$ cat config.mk
export PLATFORM = asap7
export DESIGN_NAME = sprite_fetch_sched
export DESIGN_NICKNAME = d
export VERILOG_FILES = /design/src/rtl/sprite_fetch_sched.sv
export SDC_FILE = /design/constraint.sdc
export NUM_CORES = 1
export LEC_CHECK = 0
export ABC_CLOCK_PERIOD_IN_PS = 1050
export BUFFER_PORTS_ARGS = -buffer_cell BUFx2_ASAP7_75t_R
export CAP_MARGIN = 5
export CELL_PAD_IN_SITES_DETAIL_PLACEMENT = 2
export CELL_PAD_IN_SITES_GLOBAL_PLACEMENT = 2
export CORE_MARGIN = 1.5
export CORE_UTILIZATION = 43
export CORNER = BC
export DETAILED_ROUTE_END_ITERATION = 10
export PLACE_DENSITY = 0.95
export SLEW_MARGIN = 0
export SYNTH_ARGS = -nofsm -noshare
export SYNTH_HDL_FRONTEND = slang
export SYNTH_SLANG_ARGS = --single-unit
$ cat constraint.sdc
# times in ps, capacitances in fF
create_clock -name clk -period 1050 [get_ports clk]
set_clock_uncertainty 15 [all_clocks]
set_input_delay 52.5 -clock clk [delete_from_list [all_inputs] [get_ports clk]]
set_output_delay 52.5 -clock clk [all_outputs]
set_load 3 [all_outputs]
$ cat src/rtl/sprite_fetch_sched.sv
// sprite_fetch_sched: shares one sprite row ROM among NUM_OBJ objects, fetching rows into shadow regs per line
// Ports: clk, rst_n (async active-low); line_start/next_y begin a fetch; obj_y/obj_dir/obj_base per-slot
//   object state; line_swap copies shadow -> row_active/row_valid; rom_en/rom_addr/rom_data shared ROM
//   (1-cycle read latency); busy, done, overrun status.
module sprite_fetch_sched #(
   parameter int NUM_OBJ  = 5,
   parameter int SPRITE_H = 16,
   parameter int ROW_W    = 64,
   parameter int ROM_AW   = 9
) (
   input  logic                       clk,
   input  logic                       rst_n,
   input  logic                       line_start,
   input  logic [9:0]                 next_y,
   input  logic [NUM_OBJ*10-1:0]      obj_y,
   input  logic [NUM_OBJ*4-1:0]       obj_dir,
   input  logic [NUM_OBJ*ROM_AW-1:0]  obj_base,
   input  logic                       line_swap,
   output logic                       rom_en,
   output logic [ROM_AW-1:0]          rom_addr,
   input  logic [ROW_W-1:0]           rom_data,
   output logic [NUM_OBJ*ROW_W-1:0]   row_active,
   output logic [NUM_OBJ-1:0]         row_valid,
   output logic                       busy,
   output logic                       done,
   output logic                       overrun
);
   localparam int IW = $clog2(NUM_OBJ);
   localparam int HW = $clog2(SPRITE_H);
   localparam logic [1:0] S_IDLE = 2'd0, S_ISSUE = 2'd1, S_DRAIN = 2'd2, S_DONE = 2'd3;
   logic [1:0]                 state;
   logic [IW-1:0]              idx;
   logic [9:0]                 snap_ny;
   logic [NUM_OBJ*10-1:0]      snap_y;
   logic [NUM_OBJ*4-1:0]       snap_dir;
   logic [NUM_OBJ*ROM_AW-1:0]  snap_base;
   logic [NUM_OBJ*ROW_W-1:0]   shadow;
   logic [NUM_OBJ-1:0]         shadow_valid;
   logic                       p1_v, p1_hit, p2_v, p2_hit;
   logic [IW-1:0]              p1_idx, p2_idx;
   logic [9:0]                 cur_y, dy;
   logic [3:0]                 cur_dir;
   logic [ROM_AW-1:0]          cur_base, cur_addr;
   logic                       hit, issue, restart;
   assign busy = state != S_IDLE;
   always_comb begin
      cur_y    = snap_y[idx*10 +: 10];
      cur_dir  = snap_dir[idx*4 +: 4];
      cur_base = snap_base[idx*ROM_AW +: ROM_AW];
      dy       = snap_ny - cur_y;
      hit      = (snap_ny >= cur_y) && (dy < 10'(SPRITE_H));
      cur_addr = cur_base + (ROM_AW'(cur_dir) << HW) + ROM_AW'(dy[HW-1:0]);
      // the edge that accepts a new line_start issues nothing for the abandoned slot
      issue    = (state == S_ISSUE) && !line_start;
      // DONE is already finished, so a line_start there is a normal start, not an overrun
      restart  = line_start && (state == S_ISSUE || state == S_DRAIN);
   end
   always_ff @(posedge clk or negedge rst_n) begin
      if (!rst_n) begin
         state <= S_IDLE;
         idx <= '0;
         snap_ny <= '0;
         snap_y <= '0;
         snap_dir <= '0;
         snap_base <= '0;
         shadow <= '0;
         shadow_valid <= '0;
         p1_v <= 1'b0;
         p1_hit <= 1'b0;
         p1_idx <= '0;
         p2_v <= 1'b0;
         p2_hit <= 1'b0;
         p2_idx <= '0;
         rom_en <= 1'b0;
         rom_addr <= '0;
         row_active <= '0;
         row_valid <= '0;
         done <= 1'b0;
         overrun <= 1'b0;
      end else begin
         done <= state == S_DONE;
         overrun <= restart || (line_swap && busy);
         rom_en <= issue && hit;
         if (issue && hit) rom_addr <= cur_addr;
         // read pipe runs independently of the FSM so in-flight rows still land after an abort
         p1_v <= issue;
         p1_hit <= hit;
         p1_idx <= idx;
         p2_v <= p1_v;
         p2_hit <= p1_hit;
         p2_idx <= p1_idx;
         if (p2_v) begin
            shadow[p2_idx*ROW_W +: ROW_W] <= p2_hit ? rom_data : '0;
            shadow_valid[p2_idx] <= p2_hit;
         end
         if (line_swap && busy) row_valid <= '0;
         else if (line_swap) begin
            row_active <= shadow;
            row_valid <= shadow_valid;
         end
         if (line_start) begin
            state <= S_ISSUE;
            idx <= '0;
            snap_ny <= next_y;
            snap_y <= obj_y;
            snap_dir <= obj_dir;
            snap_base <= obj_base;
         end else if (state == S_ISSUE) begin
            state <= (idx == IW'(NUM_OBJ - 1)) ? S_DRAIN : S_ISSUE;
            idx <= (idx == IW'(NUM_OBJ - 1)) ? '0 : idx + 1'b1;
         end else if (state == S_DRAIN) begin
            state <= (idx == IW'(1)) ? S_DONE : S_DRAIN;
            idx <= idx + 1'b1;
         end else if (state == S_DONE) state <= S_IDLE;
      end
   end
endmodule

==> summary.txt <==
Num CTS Buffers = 43
Setup-failing EPs final = 0
Input/output buffers = 530
Final ANT Viol Nets = 0
Skew-Pair Late Insertion Delay = 87 ps
Most frequent cells in the layout = 1,121 x BUFx2, 802 x DFFASRHQNx1, 802 x TIEHIx1, 467 x AO21x1, 463 x NOR2x1
Post-cts resize count = 0
Post-Syn Area per Cell = 0.155 µm²
Worst EP arrival = 695 ps
Area Overhead vs Synth = 25.6%
Fin crit share = 0.613
Crit path launch type = flip-flop
Tot GR Track Use = 0.172
Ys async rst share = 1.00
DP HPWL = 10,200 µm
Crit-path max FO = 62
WL final = 21,300 µm
Most used DFF post-synth = DFFASRHQNx1
Fin crit period = 643 ps
Uppermost layer routed = M7
Slew @ Worst Pin = 454 ps
Peak per-stage delay on the critical path = 106 ps
Yosys reg bits = 802
Maxcap violations = 0
# rows = 128
Routed vias = 42,700
Leak pwr = 305 nW
DR iter-0 viols = 1,257
Largest net degree at the start of global routing = 140
M2 wire length = 5930 µm
Die Ht = 37.8 µm
Synth warn = 1
WHS = -1.93 ps
Worst hold-check path type = in -> async
Worst-case reg-to-reg path depth = 18
Unrepaired setup endpoints after global routing = false
Final Max Slew Viols = 216
Crit path from = idx[0]
Chip width = 37.8 µm
CTS clk-pin slew, worst paths = 23 ps
Fin. Hold Viols = 4
Register area = 304 µm²
Max stage delay cell, worst path = DFFASRHQNx1
Pwr dens = 5840 nW/µm²
Max clock buf depth = 3
Vias in the first global route = 39,000
Full die area = 1430 µm²
Postcts setup bufs = 0
Share of layout cells above drive strength 1 = 0.338
Total overflow reported by the global router = 0
Routed vias/inst = 7.74
Multi-input gate area = 184 µm²
Core area = 1200 µm²
Reg-to-reg critical path startpoint = idx[0]
Worst-path cell chain = BUFx3, NAND2x1, OA211x2, AOI211x1, FAx1, INVx1, FAx1, FAx1, INVx1, FAx1, INVx1, MAJx2, MAJx2, MAJx2, MAJx2, XNOR2x2, AND3x1, AOI21x1
Clock sink total = 802
Commonest non-fill, non-tap cell in the layout = BUFx2
Post-Syn Area = 521 µm²
CTS root buf = BUFx8
Fillers = 7,915
WS Path Type = reg -> reg
Ant diodes = 0
Layout Utilization = 0.545
Worst slew margin = -0.420
Wire length on M4 = 2370 µm
Finished Cell Area = 655 µm²
H-tree depth = 2
Failing checks = negative hold slack, max-slew violations
Cell taking the most area after synthesis = DFFASRHQNx1
Routed len/inst = 3.86 µm
Top-area cell type share of the netlist area = 0.583
Max VDD drop = 2180 µV
Routed length on M3 = 11,700 µm
Area after DPL = 593 µm²
Fmax achieved = 1550 MHz
DRC viols = 0
Gp weighted congestion = 0.571
Post-Synthesis Cells = 3,372
Cell variety after synth = 41
First-pass detailed-route iteration total = 4
Crit end category = flip-flop
Ports = 531
Seq/Total Area, Yosys = 0.583
Starting Density = 0.434
Final net count = 5,356
CTS tree = built
Status = finished, violations left
Setup TNS = 0 ps
Leading post-synthesis cells by cell area = DFFASRHQNx1 58%, AO21x1 7.8%, NOR2x1 7.8%
CP required = 1102 ps
First-pass GRT wire length = 29,300 µm
## worst max-delay path, delay by kind of cell, from the launching register on
family          cells  cell delay [ps]
buf+inv             4              113
flops               1              106
simple gates        2               33
fa+ha+maj           8              226
xor+xnor            1               19
compound gates      3               80
## logic make-up (layout without fill, tap and decap cells)
group,count (synthesis),after routing,share of synthesized area
flops,802,802,0.583
fa+ha+maj,13,13,0.00383
buf+inv,618,1639,0.0641
other cells,1,802,0.0000839
compound gates,928,928,0.176
simple gates,993,993,0.168
xor+xnor,17,17,0.00526
## synth_stat cells (15+ instances only)
cell type	number
AOI21x1	23
OA211x2	37
XNOR2x2	15
DFFASRHQNx1	802
AND3x1	33
NOR2x1	463
NAND2x1	370
OAI21x1	17
INVx1	411
AND2x2	87
BUFx2	193
AO21x1	467
OA21x2	345
## worst paths after layout
kind | endpoint | slack, ps
setup / recovery | rom_addr[8] | 407
hold / removal | row_active[242] | -2
setup reg to reg | rom_addr[8] | 407
hold reg to reg | p2_idx[1] | 14
max in group asynchronous | row_active[217] | 796
min in group clk | snap_base[8] | 2
## where the power goes
group,switching [W],leakage (nW),internal (W),total (W)
logic,0.000880,201,0.000647,0.00153
clock network,0.000447,17.6,0.000452,0.000899
registers,0.000130,86.7,0.00127,0.00140
## registers in the layout, indices dropped and copies added (netlist names), 9 cells and up
name        flops
shadow        320
snap_base      45
rom_addr        9
snap_y         50
snap_ny        10
row_active    320
snap_dir       20
## per-layer routing
layer,vias up,GRT usage
M3,4023,0.405
M4,752,0.0478
M2,24500,0.319
M6,2,0.000343
M5,6,0.0601
M7,-,0.000386
M1,13400,-
## layout make-up
class	count	area share
Tap cell	321	0.0143
Timing Repair Buffer	1144	0.130
Clock inverter	17	0.00294
Sequential cell	802	0.464
Tie cell	802	0.0536
Clock buffer	63	0.0251
Inverter	415	0.0279
Multi-Input combinational cell	1951	0.282
## through the flow
stage,power [W],std cells,setup WS (ps)
after floorplan,0.00231,4173,546
after global placement,0.00276,4845,481
after detailed placement,0.00280,4845,466
after CTS,0.00373,5511,459
after global routing,0.00390,5515,407
final,0.00382,5515,407
## timing repair
action,in CTS,in global routing
hold endpoints to repair,516,2
setup endpoints to repair,0,0
hold buffers,586,2
Power figures use the tool's default switching activity.
